[src/rtl/oled_req_arbiter.sv]
// ---------------------------------------------------------------------------
// oled_req_arbiter
//
// Shares one OLED draw engine among NREQ requesters. After reset it runs the
// engine's register-init command, then the GRAM-clear command, and only then
// raises ready. From that point it grants the engine round-robin, one command
// at a time. Each command runs until eng_done, or until TIMEOUT_CYC cycles
// have passed, whichever comes first.
//
// Ports
//   clk, rst_n      clock; asynchronous active-low reset
//   req             per-requester request level, held until ack
//   req_cmd         4-bit command per requester (slice i at [4*i +: 4])
//   req_char        5-bit character address per requester
//   req_x           8-bit column per requester
//   req_y           3-bit page per requester
//   gnt             one-hot grant, high while that requester's command runs
//   ack             one-cycle completion pulse to the granted requester
//   ready           high once the init and clear commands have finished
//   timeout_err     sticky flag, set by any engine timeout
//   eng_en          engine enable
//   eng_cmd/char/x/y engine operands, frozen while a command runs
//   eng_done        engine completion
// ---------------------------------------------------------------------------
module oled_req_arbiter #(
   parameter int unsigned NREQ        = 4,
   parameter logic [3:0]  CMD_INIT    = 4'd1,
   parameter logic [3:0]  CMD_CLS     = 4'd2,
   parameter int unsigned TIMEOUT_CYC = 1048576
) (
   input  logic              clk,
   input  logic              rst_n,
   input  logic [NREQ-1:0]   req,
   input  logic [4*NREQ-1:0] req_cmd,
   input  logic [5*NREQ-1:0] req_char,
   input  logic [8*NREQ-1:0] req_x,
   input  logic [3*NREQ-1:0] req_y,
   output logic [NREQ-1:0]   gnt,
   output logic [NREQ-1:0]   ack,
   output logic              ready,
   output logic              timeout_err,
   output logic              eng_en,
   output logic [3:0]        eng_cmd,
   output logic [4:0]        eng_char,
   output logic [7:0]        eng_x,
   output logic [2:0]        eng_y,
   input  logic              eng_done
);

   localparam int unsigned PW = (NREQ > 1) ? $clog2(NREQ) : 1;
   localparam int unsigned CW = (TIMEOUT_CYC > 1) ? $clog2(TIMEOUT_CYC) : 1;
   localparam logic [CW-1:0] CNT_LAST = CW'(TIMEOUT_CYC - 1);

   typedef enum logic [2:0] {
      S_INIT,
      S_GAP1,
      S_CLS,
      S_GAP2,
      S_IDLE,
      S_BUSY,
      S_REL
   } state_t;

   state_t          state_q;
   logic [PW-1:0]   ptr_q;
   logic [CW-1:0]   cnt_q;
   logic [NREQ-1:0] gnt_q;
   logic [NREQ-1:0] ack_q;
   logic            ready_q;
   logic            terr_q;
   logic            en_q;
   logic [3:0]      cmd_q;
   logic [4:0]      char_q;
   logic [7:0]      x_q;
   logic [2:0]      y_q;

   // Per-requester operand views of the packed input buses.
   logic [3:0] cmd_a  [NREQ];
   logic [4:0] char_a [NREQ];
   logic [7:0] x_a    [NREQ];
   logic [2:0] y_a    [NREQ];

   for (genvar gi = 0; gi < NREQ; gi++) begin : g_slice
      assign cmd_a[gi]  = req_cmd[4*gi +: 4];
      assign char_a[gi] = req_char[5*gi +: 5];
      assign x_a[gi]    = req_x[8*gi +: 8];
      assign y_a[gi]    = req_y[3*gi +: 3];
   end

   // Round-robin pick: first set request scanning ptr+1, ptr+2, ... mod NREQ.
   // sum is one bit wider than the pointer so ptr+k never overflows before
   // the single modulo subtraction.
   logic          sel_vld;
   logic [PW-1:0] sel_idx;

   always_comb begin
      logic [PW:0] sum;
      sum     = '0;
      sel_vld = 1'b0;
      sel_idx = '0;
      for (int unsigned k = 1; k <= NREQ; k++) begin
         sum = {1'b0, ptr_q} + (PW+1)'(k);
         if (sum >= (PW+1)'(NREQ)) begin
            sum = sum - (PW+1)'(NREQ);
         end
         if (!sel_vld && req[sum[PW-1:0]]) begin
            sel_vld = 1'b1;
            sel_idx = sum[PW-1:0];
         end
      end
   end

   always_ff @(posedge clk or negedge rst_n) begin
      if (!rst_n) begin
         state_q <= S_INIT;
         ptr_q   <= PW'(NREQ - 1);
         cnt_q   <= '0;
         gnt_q   <= '0;
         ack_q   <= '0;
         ready_q <= 1'b0;
         terr_q  <= 1'b0;
         en_q    <= 1'b0;
         cmd_q   <= '0;
         char_q  <= '0;
         x_q     <= '0;
         y_q     <= '0;
      end else begin
         ack_q <= '0;
         unique case (state_q)
            S_INIT: begin
               // done has priority over a coincident timeout
               if (eng_done || cnt_q == CNT_LAST) begin
                  en_q    <= 1'b0;
                  cnt_q   <= '0;
                  state_q <= S_GAP1;
                  if (!eng_done) begin
                     terr_q <= 1'b1;
                  end
               end else begin
                  en_q  <= 1'b1;
                  cmd_q <= CMD_INIT;
                  if (en_q) begin
                     cnt_q <= cnt_q + CW'(1);
                  end
               end
            end

            // Raising en here keeps it low for exactly the one gap cycle.
            S_GAP1: begin
               en_q    <= 1'b1;
               cmd_q   <= CMD_CLS;
               cnt_q   <= '0;
               state_q <= S_CLS;
            end

            S_CLS: begin
               if (eng_done || cnt_q == CNT_LAST) begin
                  en_q    <= 1'b0;
                  cnt_q   <= '0;
                  state_q <= S_GAP2;
                  if (!eng_done) begin
                     terr_q <= 1'b1;
                  end
               end else begin
                  cnt_q <= cnt_q + CW'(1);
               end
            end

            S_GAP2: begin
               ready_q <= 1'b1;
               state_q <= S_IDLE;
            end

            S_IDLE: begin
               if (sel_vld) begin
                  gnt_q   <= NREQ'(1) << sel_idx;
                  en_q    <= 1'b1;
                  cmd_q   <= cmd_a[sel_idx];
                  char_q  <= char_a[sel_idx];
                  x_q     <= x_a[sel_idx];
                  y_q     <= y_a[sel_idx];
                  ptr_q   <= sel_idx;
                  cnt_q   <= '0;
                  state_q <= S_BUSY;
               end
            end

            S_BUSY: begin
               if (eng_done || cnt_q == CNT_LAST) begin
                  en_q    <= 1'b0;
                  gnt_q   <= '0;
                  ack_q   <= gnt_q;
                  state_q <= S_REL;
                  if (!eng_done) begin
                     terr_q <= 1'b1;
                  end
               end else begin
                  cnt_q <= cnt_q + CW'(1);
               end
            end

            S_REL: begin
               cnt_q   <= '0;
               state_q <= S_IDLE;
            end

            default: begin
               state_q <= S_INIT;
            end
         endcase
      end
   end

   assign gnt         = gnt_q;
   assign ack         = ack_q;
   assign ready       = ready_q;
   assign timeout_err = terr_q;
   assign eng_en      = en_q;
   assign eng_cmd     = cmd_q;
   assign eng_char    = char_q;
   assign eng_x       = x_q;
   assign eng_y       = y_q;

endmodule

[config.mk]
export PLATFORM = ihp-sg13g2
export DESIGN_NAME = oled_req_arbiter
export DESIGN_NICKNAME = d
export VERILOG_FILES = /design/src/rtl/oled_req_arbiter.sv
export SDC_FILE = /design/constraint.sdc
export NUM_CORES = 1
export LEC_CHECK = 0
export BUFFER_PORTS_ARGS = -buffer_cell sg13g2_buf_2
export CORE_UTILIZATION = 50
export DETAILED_ROUTE_END_ITERATION = 6
export PLACE_DENSITY = 0.79
export SYNTH_ARGS = -nofsm -noshare
export SYNTH_HDL_FRONTEND = slang
export SYNTH_SLANG_ARGS = --single-unit
export TNS_END_PERCENT = 1
[constraint.sdc]
create_clock -name clk -period 1.8 [get_ports clk]
set_clock_uncertainty 0.1 [all_clocks]
set_input_delay 0.18 -clock clk [delete_from_list [all_inputs] [get_ports clk]]
set_output_delay 0.18 -clock clk [all_outputs]
set_load 0.02 [all_outputs]
==> results of run 1 <==
[cell usage in the layout (no fill, tap or decap), types with 7 or more instances in the layout]
master	count
buf_2	124
dfrbpq_1	56
o21ai_1	42
buf_1	40
mux4_1	20
nand2_1	17
nor2_1	17
mux2_1	17
nand2b_1	15
a21oi_1	13
inv_1	12
nand3b_1	10
and2_1	10
buf_4	9
nor3_1	8
a21o_1	7
[stage by stage]
stage | area, µm² | hold slack [ps] | util | cells | power [W]
after global placement | 7080 | 178 | 0.625 | 447 | 0.00424
final | 7220 | 60.7 | 0.638 | 458 | 0.00472
after CTS | 7220 | 48.3 | 0.638 | 458 | 0.00473
after detailed placement | 7090 | 178 | 0.626 | 449 | 0.00431
after global routing | 7220 | 39.2 | 0.638 | 458 | 0.00497
after floorplan | 5800 | 177 | - | 301 | 0.00371
[power groups by stage]
stage / sequential [W] / clock (W) / combinational, W
after floorplan: 0.00242 / 0 / 0.00129
after global placement: 0.00231 / 0 / 0.00193
after detailed placement: 0.00232 / 0 / 0.00199
after CTS: 0.00230 / 0.000446 / 0.00198
after global routing: 0.00233 / 0.000492 / 0.00214
final: 0.00230 / 0.000433 / 0.00199
[cell type report]
type                            instances  area, µm²  share of cell area
Multi-Input combinational cell        216       2850               0.394
Sequential cell                        56       2740               0.380
Inverter                               12       65.3             0.00904
Timing Repair Buffer                  165       1440               0.199
Clock buffer                            9        131              0.0181
[critical path, stage by stage, from the launching register on]
cell	delay, ps
dfrbpq_1	240
nand4_1	210
nor4_2	170
buf_1	170
nand3_1	140
nand4_1	80
buf_1	140
buf_1	170
o21ai_1	90
[how the worst min path moves through the flow]
stage,startpoint,slack (ps),to,depth (start not counted)
2_1_floorplan,rst_n,180,ack[0],0
3_3_place_gp,timeout_err,180,timeout_err,2
3_5_place_dp,timeout_err,180,timeout_err,2
4_1_cts,rst_n,50,eng_x[1],1
5_1_grt,rst_n,40,eng_x[1],1
6_report,rst_n,60,eng_x[1],1
[state kept, by name, indices dropped and copies added, names as in the netlist]
| signal | flops |
|---|---|
| eng_char | 5 |
| cnt_q | 20 |
| state_q | 3 |
| eng_y | 3 |
| ack | 4 |
| gnt | 4 |
| eng_cmd | 4 |
| ptr_q | 2 |
| eng_x | 8 |
| eng_en | 1 |
| timeout_err | 1 |
| ready | 1 |
[cell families after synthesis]
logic type                count (synthesis)  share of synthesized area
AOI/OAI and AO/OA                        69                      0.117
xor gates and xnor gates                  2                    0.00500
buffers and inverters                    29                     0.0363
DFF                                      56                      0.473
muxes                                    37                      0.185
and+or+nand+nor                         108                      0.184
[Yosys cell counts]
master | n | share of area
buf_4 | 2 | 0.0050
nand4_1 | 5 | 0.0094
nor3_1 | 8 | 0.013
a21oi_1 | 13 | 0.020
or3_1 | 3 | 0.0066
nand2_1 | 17 | 0.021
a221oi_1 | 3 | 0.0075
or4_1 | 1 | 0.0025
nor4_2 | 2 | 0.0075
inv_1 | 12 | 0.011
mux4_1 | 20 | 0.13
a22oi_1 | 3 | 0.0056
or2_1 | 3 | 0.0047
nor3_2 | 5 | 0.014
nor2_1 | 17 | 0.021
and2_1 | 10 | 0.016
and3_2 | 1 | 0.0022
nor4_1 | 1 | 0.0019
nand3b_1 | 10 | 0.022
o21ai_1 | 42 | 0.066
nand3_1 | 6 | 0.0094
buf_1 | 11 | 0.014
xnor2_1 | 1 | 0.0025
dfrbpq_1 | 56 | 0.47
a21oi_2 | 1 | 0.0025
a21o_1 | 7 | 0.015
nand2b_1 | 15 | 0.023
xor2_1 | 1 | 0.0025
and4_1 | 4 | 0.010
buf_2 | 4 | 0.0063
mux2_1 | 17 | 0.053
[layer usage]
layer	GRT usage	wire [µm]	vias to the layer above
Metal5	0	38	-
Metal4	0	420	2
Metal3	0.154	6470	75
Metal2	0.204	5920	1307
Metal1	-	-	1496
[what timing repair did]
| action | 4_1_cts | 5_1_grt |
|---|---|---|
| endpoints found under the setup margin | 0 | 6 |
| hold buffers | 0 | 0 |
| resized for setup | 0 | 1 |
==> impl_metrics.py, run 1 <==
metrics = {
    "global_route": {
        "grt_overflow_total": 0,
        "grt_usage": 0.0882,
        "grt_max_degree": 9,
        "grt_pass1_vias": 3046,
        "antenna_found_initial": 0,
        "grt_pass1_wl_um": 19900,
    },
    "floorplan": {
        "fp.dieW_um": 143,
        "dieArea_um2": 20400,
        "ios": 118,
        "tapCellCount": 0,
        "num_rows": 28,
        "fp.dieH_um": 143,
        "start_util": 0.512,
        "core_um2": 11300,
    },
    "drt": {
        "vias": 2880,
        "drt.antenna.violating_nets": 0,
        "viasPerCell": 6.29,
        "wl_per_cell_um": 28.1,
        "drt_pass1_iterations": 4,
        "route.detailed.drc": 0,
        "routed_wl_um": 12900,
        "drtIter0Drc": 214,
    },
    "synthesis": {
        "ys_seq_area_frac": 0.473,
        "netlist_area_um2": 5800,
        "ys_ff_latch": 56,
        "synth_area_per_cell_um2": 19.3,
        "yosysWarnings": 1,
        "synth_nets": 388,
        "syn_inst": 301,
        "synth_cell_types": 31,
    },
    "cts": {
        "h-tree-depth": 3,
        "cts.path.max_buffers": 2,
        "clk_pin_slew_worst_paths_ps": 60,
        "cts_tree": "built",
        "cts_setup_buffers": 0,
        "clock_sinks": 56,
        "cts_inserted_buffers": 9,
        "clock_latency_ps": 240,
        "clock-root-buffer": "buf_4",
    },
    "setup_path": {
        "start_kind": "register",
        "critPathCaptureType": "register",
        "startpoint": "cnt_q[2]",
        "cp_max_fo": 6,
        "crit_arrival_ps": 1660,
        "cp.required_ps": 1820,
        "r2r_start": "cnt_q[2]",
        "worstRegToRegCells": 8,
        "crit_type": "register to register",
        "critical_path.endpoint": "cnt_q[12]",
        "timing.rr.end": "cnt_q[12]",
        "r2r_slack_ps": 160,
    },
    "final_layout": {
        "drive_above_1_share": 0.312,
        "num-fill-cells": 546,
        "syn2layout_area_growth_pct": 24.6,
        "layout.nets": 547,
        "n_antenna_cell": 0,
    },
    "timing": {
        "max_freq_mhz": 609,
        "slew_violations": 0,
        "post-route-period-util": 0.913,
        "rsz0062_at_grt": "no",
        "relSlewSlack": 0.871,
        "layout_setup_ws_ps": 157,
        "setup_viol": 0,
        "hold_viol": 0,
        "drv_fanout": 0,
        "fin_tns_setup_ps": 0,
        "min_period_ps": 1640,
        "tightest_slew_ps": 325,
    },
    "outcome": {
        "outcome": "completed",
    },
    "placed_design": {
        "io_buffer_count": 117,
        "place_congestion": 0.633,
        "dpl_worst_slack_ps": 176,
        "hpwl_um": 10700,
    },
    "power_and_ir_drop": {
        "leakage_nw": 304,
        "seq_power_share": 0.487,
        "pwr-share-comb": 0.421,
        "p_sw_w": 0.00136,
        "p_per_area_nw_per_um2": 653,
        "ir_worst_vdd_mv": 7.99,
        "switching_share": 0.287,
        "intPower_w": 0.00336,
        "p_clk_frac": 0.092,
    },
    "flow_run": {
        "max-cap-violations": 0,
    },
    "worst_hold_path": {
        "hold_class": "input port to asynchronous set/reset pin",
    },
}
Note: power is estimated with default switching activity, not from simulation.
==> run 2: changes to the inputs <==
--- a/config.mk
+++ b/config.mk
@@ -5,10 +5,11 @@
 export SDC_FILE = /design/constraint.sdc
 export NUM_CORES = 1
 export LEC_CHECK = 0
+export ABC_AREA = 1
 export BUFFER_PORTS_ARGS = -buffer_cell sg13g2_buf_2
 export CORE_UTILIZATION = 50
 export DETAILED_ROUTE_END_ITERATION = 6
-export PLACE_DENSITY = 0.79
+export PLACE_DENSITY = 0.78
 export SYNTH_ARGS = -nofsm -noshare
 export SYNTH_HDL_FRONTEND = slang
 export SYNTH_SLANG_ARGS = --single-unit
==> run 2 against run 1 <==
The run now ends with negative setup slack unresolved. Via count up 20%. Global-route usage up 0.26 points. Power rose by 27%. Final cell count increased by 33%. Area after synthesis grew 6.1%. Register-to-register slack got worse by 340 ps. Non-clock buffer count is 29 higher. Sequential power barely moved. Die area increased by 4.6%. Largest cell class unchanged. Largest power group is now combinational cells.
==> impl_metrics.py, run 2 <==
metrics = {
    "outcome": {
        "outcome": "finished with violations",
        "violations": "negative setup slack",
    },
    "setup_path": {
        "crit_type": "register to register",
        "start_kind": "register",
        "cp.required_ps": 1820,
        "cp_max_fo": 8,
        "max_stage_delay_ps": 200,
        "crit_arrival_ps": 2010,
        "critPathCaptureType": "register",
        "cp_slowest_cell": "dfrbpq_2",
        "cpMostUsedCell": "nor3_2",
        "worstPathCellList": "nand2_2 -> nor3_2 -> nand4_1 -> nor3_2 -> nand4_1 -> nor3_2 -> nand3_1 -> nor3_2 -> nand3_1 -> buf_4 -> nand3_1 -> buf_4 -> a21oi_1 -> nand2_2 -> nand2_2",
    },
    "drt": {
        "drt.antenna.violating_nets": 0,
        "wl_per_cell_um": 23.7,
        "vias": 3465,
        "drtIter0Drc": 302,
        "viasPerCell": 5.70,
        "route.detailed.drc": 0,
        "routed_wl_um": 14400,
        "drt_pass1_iterations": 4,
    },
    "flow_run": {
        "max-cap-violations": 0,
    },
    "timing": {
        "layout_setup_ws_ps": -183,
        "drv_fanout": 0,
        "hold_viol": 0,
        "max_freq_mhz": 504,
        "slew_violations": 0,
        "post-route-period-util": 1.10,
        "tightest_slew_ps": 253,
        "rsz0062_at_grt": "yes",
        "min_period_ps": 1980,
        "relSlewSlack": 0.899,
        "setup_viol": 35,
    },
    "synthesis": {
        "yosysWarnings": 1,
        "synth.most_common_cell": "dfrbpq_1",
        "synth_nets": 513,
        "ys_ff_latch": 56,
        "yosysTopAreaCellShare": 0.446,
        "ys_seq_area_frac": 0.446,
        "synthFlopType": "dfrbpq_1",
        "yosys-top-cells-count": "dfrbpq_1 (56), a21oi_1 (51), nand2_1 (50), inv_1 (48), nand2_2 (45)",
        "yosysTopAreaCell": "dfrbpq_1",
        "synth_area_per_cell_um2": 14.4,
        "synth_cell_types": 24,
        "synthTopCellsByArea": "dfrbpq_1 (45%), nand2_2 (8.0%), a21oi_1 (7.5%), nand2_1 (5.9%), a22oi_1 (5.5%)",
        "syn_inst": 426,
        "netlist_area_um2": 6150,
    },
    "global_route": {
        "grt_usage": 0.0908,
        "grt_pass1_vias": 3651,
        "grt_pass1_wl_um": 22300,
        "grt_overflow_total": 0,
        "antenna_found_initial": 0,
        "grt_max_degree": 9,
    },
    "power_and_ir_drop": {
        "ir_worst_vdd_mv": 12.0,
        "leakage_nw": 283,
        "p_per_area_nw_per_um2": 750,
    },
    "final_layout": {
        "layout_commonest_cell": "buf_2",
        "drive_above_1_share": 0.375,
        "largest_reg_flops": 20,
        "syn2layout_area_growth_pct": 30.2,
        "largest-register": "cnt_q",
        "mostFrequentLayoutCells": "buf_2 (128), dfrbpq_1 (54), nand2_2 (52)",
        "final_area_um2": 8010,
        "layout.nets": 697,
        "n_antenna_cell": 0,
    },
    "cts": {
        "clk_pin_slew_worst_paths_ps": 60,
        "cts-hold-fix-buffers": 0,
        "cts_inserted_buffers": 9,
        "h-tree-depth": 3,
        "cts_tree": "built",
        "clock_sinks": 56,
        "clock_latency_ps": 240,
        "clock-root-buffer": "buf_4",
        "cts.path.max_buffers": 2,
    },
    "floorplan": {
        "dieArea_um2": 21300,
        "fp.dieH_um": 146,
        "tapCellCount": 0,
        "core_um2": 11700,
        "ios": 118,
        "num_rows": 28,
        "fp.dieW_um": 146,
        "start_util": 0.527,
    },
    "placed_design": {
        "io_buffer_count": 117,
        "hpwl_um": 11600,
        "place_congestion": 0.617,
        "dpl_cell_area_um2": 7690,
        "dpl_worst_slack_ps": -163,
    },
    "worst_hold_path": {
        "hold_class": "input port to register",
    },
}
[run 2: cell types whose count changed after synthesis, moves of 24 or more]
| cell | previous run | this run |
|---|---|---|
| a21oi_1 | 13 | 51 |
| nand2_2 | 0 | 45 |
| o21ai_1 | 42 | 18 |
| inv_1 | 12 | 48 |
| a22oi_1 | 3 | 31 |
| nand2_1 | 17 | 50 |
[run 2: stage by stage]
step           TNS (ps)  hold slack (ps)   util  cells  power (W)
4_1_cts           -4860             46.7  0.675    607    0.00586
5_1_grt          -14800             40.9  0.685    608    0.00639
3_3_place_gp      -1100              173  0.659    598    0.00524
3_5_place_dp      -4620              176  0.659    598    0.00531
6_report          -5090             60.4  0.685    608    0.00601
2_1_floorplan    -14360              177      -    426    0.00411
[run 2: final cells by class]
class | count | area (µm²)
multi-input cells | 300 | 2970
fillers | 586 | 3680
repair buffers | 194 | 1890
inverters | 49 | 274
flip-flops and latches | 56 | 2750
clock buffers | 9 | 131
[run 2: cells by family after synthesis]
kind of cell              count (synthesis)  synth area share
and+or+nand+nor                         173             0.252
AOI/OAI and AO/OA                       114             0.188
buffers and inverters                    70            0.0832
DFF                                      56             0.446
xor gates and xnor gates                 13            0.0307
[run 2: per-layer routing]
layer / part of all wire / vias to the layer above / wire [µm] / track usage
Metal5: 0 / - / 0 / 0
Metal3: 0.46 / 105 / 6680 / 0.149
Metal1: - / 1828 / - / -
Metal2: 0.49 / 1532 / 7070 / 0.221
Metal4: 0.044 / 0 / 634 / 0.000866
[run 2: repair_timing]
action | 4_1_cts | 5_1_grt
setup buffers | 0 | 1
gates resized for setup | 16 | 22
setup endpoints to repair | 47 | 52
gates cloned | 0 | 0
pin swaps | 4 | 5
[run 2: path summary, 6_finish.rpt]
path / to / depth (start not counted) / slack [ps] / startpoint
max: cnt_q[9] / 15 / -180 / cnt_q[1]
min: eng_x[7] / 3 / 60 / req_x[31]
max reg2reg: cnt_q[9] / 15 / -180 / cnt_q[1]
min reg2reg: ready / 1 / 190 / ready
max in group asynchronous: cnt_q[16] / 3 / 990 / rst_n
min in group asynchronous: ack[2] / 1 / 70 / rst_n
[run 2: report_power, final]
part	internal (W)	total [W]	switching, W
Clock	0.000185	0.000444	0.000259
Sequential	0.00218	0.00232	0.000149
Combinational	0.00145	0.00324	0.00179
[run 2: worst max-delay path, delay by kind of cell, from the launching register on]
family | cells | cell delay [ps]
and+or+nand+nor | 12 | 1210
buffers and inverters | 2 | 250
DFF | 1 | 200
AOI/OAI and AO/OA | 1 | 100
==> run 3: changes to the inputs <==
--- a/config.mk
+++ b/config.mk
@@ -7,9 +7,9 @@
 export LEC_CHECK = 0
 export ABC_AREA = 1
 export BUFFER_PORTS_ARGS = -buffer_cell sg13g2_buf_2
-export CORE_UTILIZATION = 50
+export CORE_UTILIZATION = 53
 export DETAILED_ROUTE_END_ITERATION = 6
-export PLACE_DENSITY = 0.78
+export PLACE_DENSITY = 0.82
 export SYNTH_ARGS = -nofsm -noshare
 export SYNTH_HDL_FRONTEND = slang
 export SYNTH_SLANG_ARGS = --single-unit
==> run 3 against run 2 <==
Sequential share of layout area grew 0.30 points. Via count grew 2.4%. Register-to-register slack lost 70 ps. Non-clock buffer count shrank 7. Global-route usage grew 0.56 points. Clock power shrank 2%. Combinational power shrank 2%. The flow still finishes with violations (negative setup slack). Die area shrank 4.3%. Largest power group unchanged. Flip-flop and latch count is the same. Routed wire length shrank 0.90%. Power shrank 0.89%.
==> impl_metrics.py, run 3 (same netlist as run 2, synthesis figures left out) <==
metrics = {
    "timing": {
        "max_freq_mhz": 487,
        "min_period_ps": 2050,
        "slew_violations": 0,
        "relSlewSlack": 0.906,
        "hold_viol": 0,
        "rsz0062_at_grt": "yes",
        "fin_tns_setup_ps": -7150,
        "tightest_slew_ps": 236,
        "drv_fanout": 0,
        "setup_viol": 37,
        "post-route-period-util": 1.14,
        "layout_setup_ws_ps": -253,
    },
    "worst_hold_path": {
        "hold_class": "input port to register",
    },
    "drt": {
        "vias": 3548,
        "drt_pass1_iterations": 4,
        "viasPerCell": 5.90,
        "wl_per_cell_um": 23.7,
        "route.detailed.drc": 0,
        "drtIter0Drc": 281,
        "routed_wl_um": 14300,
        "drt.antenna.violating_nets": 0,
    },
    "setup_path": {
        "crit_family": "simple AND/OR/NAND/NOR gates",
        "cp.required_ps": 1820,
        "cp_max_fo": 7,
        "critPathCaptureType": "register",
        "crit_arrival_ps": 2070,
        "cpMostUsedCell": "nor3_2",
        "worstPathCellList": "nand2_2 -> nor3_2 -> nand4_1 -> nor3_2 -> nand4_1 -> nor3_2 -> nand3_1 -> nor3_2 -> nand3_1 -> buf_4 -> nand3_1 -> nor2_2 -> nor2_2 -> buf_8 -> buf_8 -> nand2_2 -> nand2_2",
        "cp_slowest_cell": "dfrbpq_2",
        "start_kind": "register",
        "crit_type": "register to register",
        "max_stage_delay_ps": 200,
        "crit_buf_inv": 3,
    },
    "global_route": {
        "grt_pass1_wl_um": 22200,
        "grt_overflow_total": 0,
        "antenna_found_initial": 0,
        "grt_pass1_vias": 3538,
        "grt_max_degree": 9,
        "grt_usage": 0.0963,
    },
    "cts": {
        "h-tree-depth": 3,
        "cts_inserted_buffers": 9,
        "cts.path.max_buffers": 2,
        "clock_latency_ps": 240,
        "clock-root-buffer": "buf_4",
        "clk_pin_slew_worst_paths_ps": 50,
        "clock_sinks": 56,
        "cts_tree": "built",
    },
    "final_layout": {
        "syn2layout_area_growth_pct": 29.2,
        "layout_commonest_cell": "buf_2",
        "layout.nets": 690,
        "num-fill-cells": 565,
        "n_antenna_cell": 0,
        "mostFrequentLayoutCells": "buf_2 (122), dfrbpq_1 (52), nand2_2 (48), a21oi_1 (48), nand2_1 (47)",
        "final_util": 0.702,
        "drive_above_1_share": 0.371,
        "largest_reg_flops": 20,
        "largest-register": "cnt_q",
    },
    "floorplan": {
        "dieArea_um2": 20400,
        "core_um2": 11300,
        "tapCellCount": 0,
        "ios": 118,
        "num_rows": 28,
        "fp.dieW_um": 143,
        "start_util": 0.543,
        "fp.dieH_um": 143,
    },
    "outcome": {
        "violations": "negative setup slack",
        "outcome": "finished with violations",
    },
    "power_and_ir_drop": {
        "leakage_nw": 263,
        "ir_worst_vdd_mv": 7.85,
        "p_per_area_nw_per_um2": 749,
    },
    "placed_design": {
        "hpwl_um": 11800,
        "io_buffer_count": 117,
        "place_congestion": 0.608,
    },
    "flow_run": {
        "max-cap-violations": 0,
    },
}
==> run 3: cell count changes in the layout (fill, tap and decap cells not counted), sizes merged <==
cell	delta
buf	-7
==> run 3: worst reg2reg max path, delay by kind of cell, from the launching register on <==
kind,cells,stage delay (ps)
simple gates,14,1330
buf+inv,3,300
flops,1,200
==> run 3: path summary, 6_finish.rpt <==
check                           from  slack [ps]  depth (start not counted)         to
hold reg to reg                ready         180                          1      ready
min in group asynchronous      rst_n          90                          1   eng_x[7]
setup / recovery            cnt_q[1]        -250                         17   cnt_q[5]
max in group asynchronous      rst_n         970                          3  cnt_q[16]
setup reg to reg            cnt_q[1]        -250                         17   cnt_q[5]
hold / removal             req_x[29]          60                          3   eng_x[5]
==> run 3: power by group <==
part	internal, W	total [W]	switching [W]
Sequential	0.00218	0.00232	0.000146
Clock	0.000185	0.000437	0.000253
Combinational	0.00143	0.00319	0.00176
==> run 3: per-stage QoR <==
stage | area (µm²) | total power [W] | hold slack [ps] | setup WS, ps | instances
4_1_cts | 7850 | 0.00579 | 43.4 | -234 | 601
5_1_grt | 7950 | 0.00632 | 34.7 | -423 | 601
2_1_floorplan | 6150 | 0.00411 | 177 | -450 | 426
3_5_place_dp | 7700 | 0.00533 | 173 | -223 | 591
6_report | 7950 | 0.00595 | 56.8 | -253 | 601
3_3_place_gp | 7700 | 0.00524 | 172 | -59.9 | 591
==> run 3: layout make-up <==
class	count	area (µm²)	area share
multi-input cells	300	2960	0.372
flip-flops and latches	56	2750	0.346
repair buffers	187	1840	0.231
inverters	49	274	0.0345
clock buffers	9	131	0.0164
==> run 3: layer usage <==
metal / vias to the layer above / share of wire / wire, µm / GRT usage
Metal5: - / 0 / 0 / 0
Metal4: 0 / 0.043 / 614 / 0.000459
Metal3: 129 / 0.43 / 6180 / 0.148
Metal2: 1599 / 0.52 / 7450 / 0.248
Metal1: 1820 / - / - / -
==> run 3: repair_timing <==
item                       in CTS  in global routing
setup buffers                   1                  0
hold endpoints to repair        0                  0
hold buffers                    0                  0
setup endpoints to repair      50                 52
gates resized for setup         5                 25
pin swaps                       3                  4
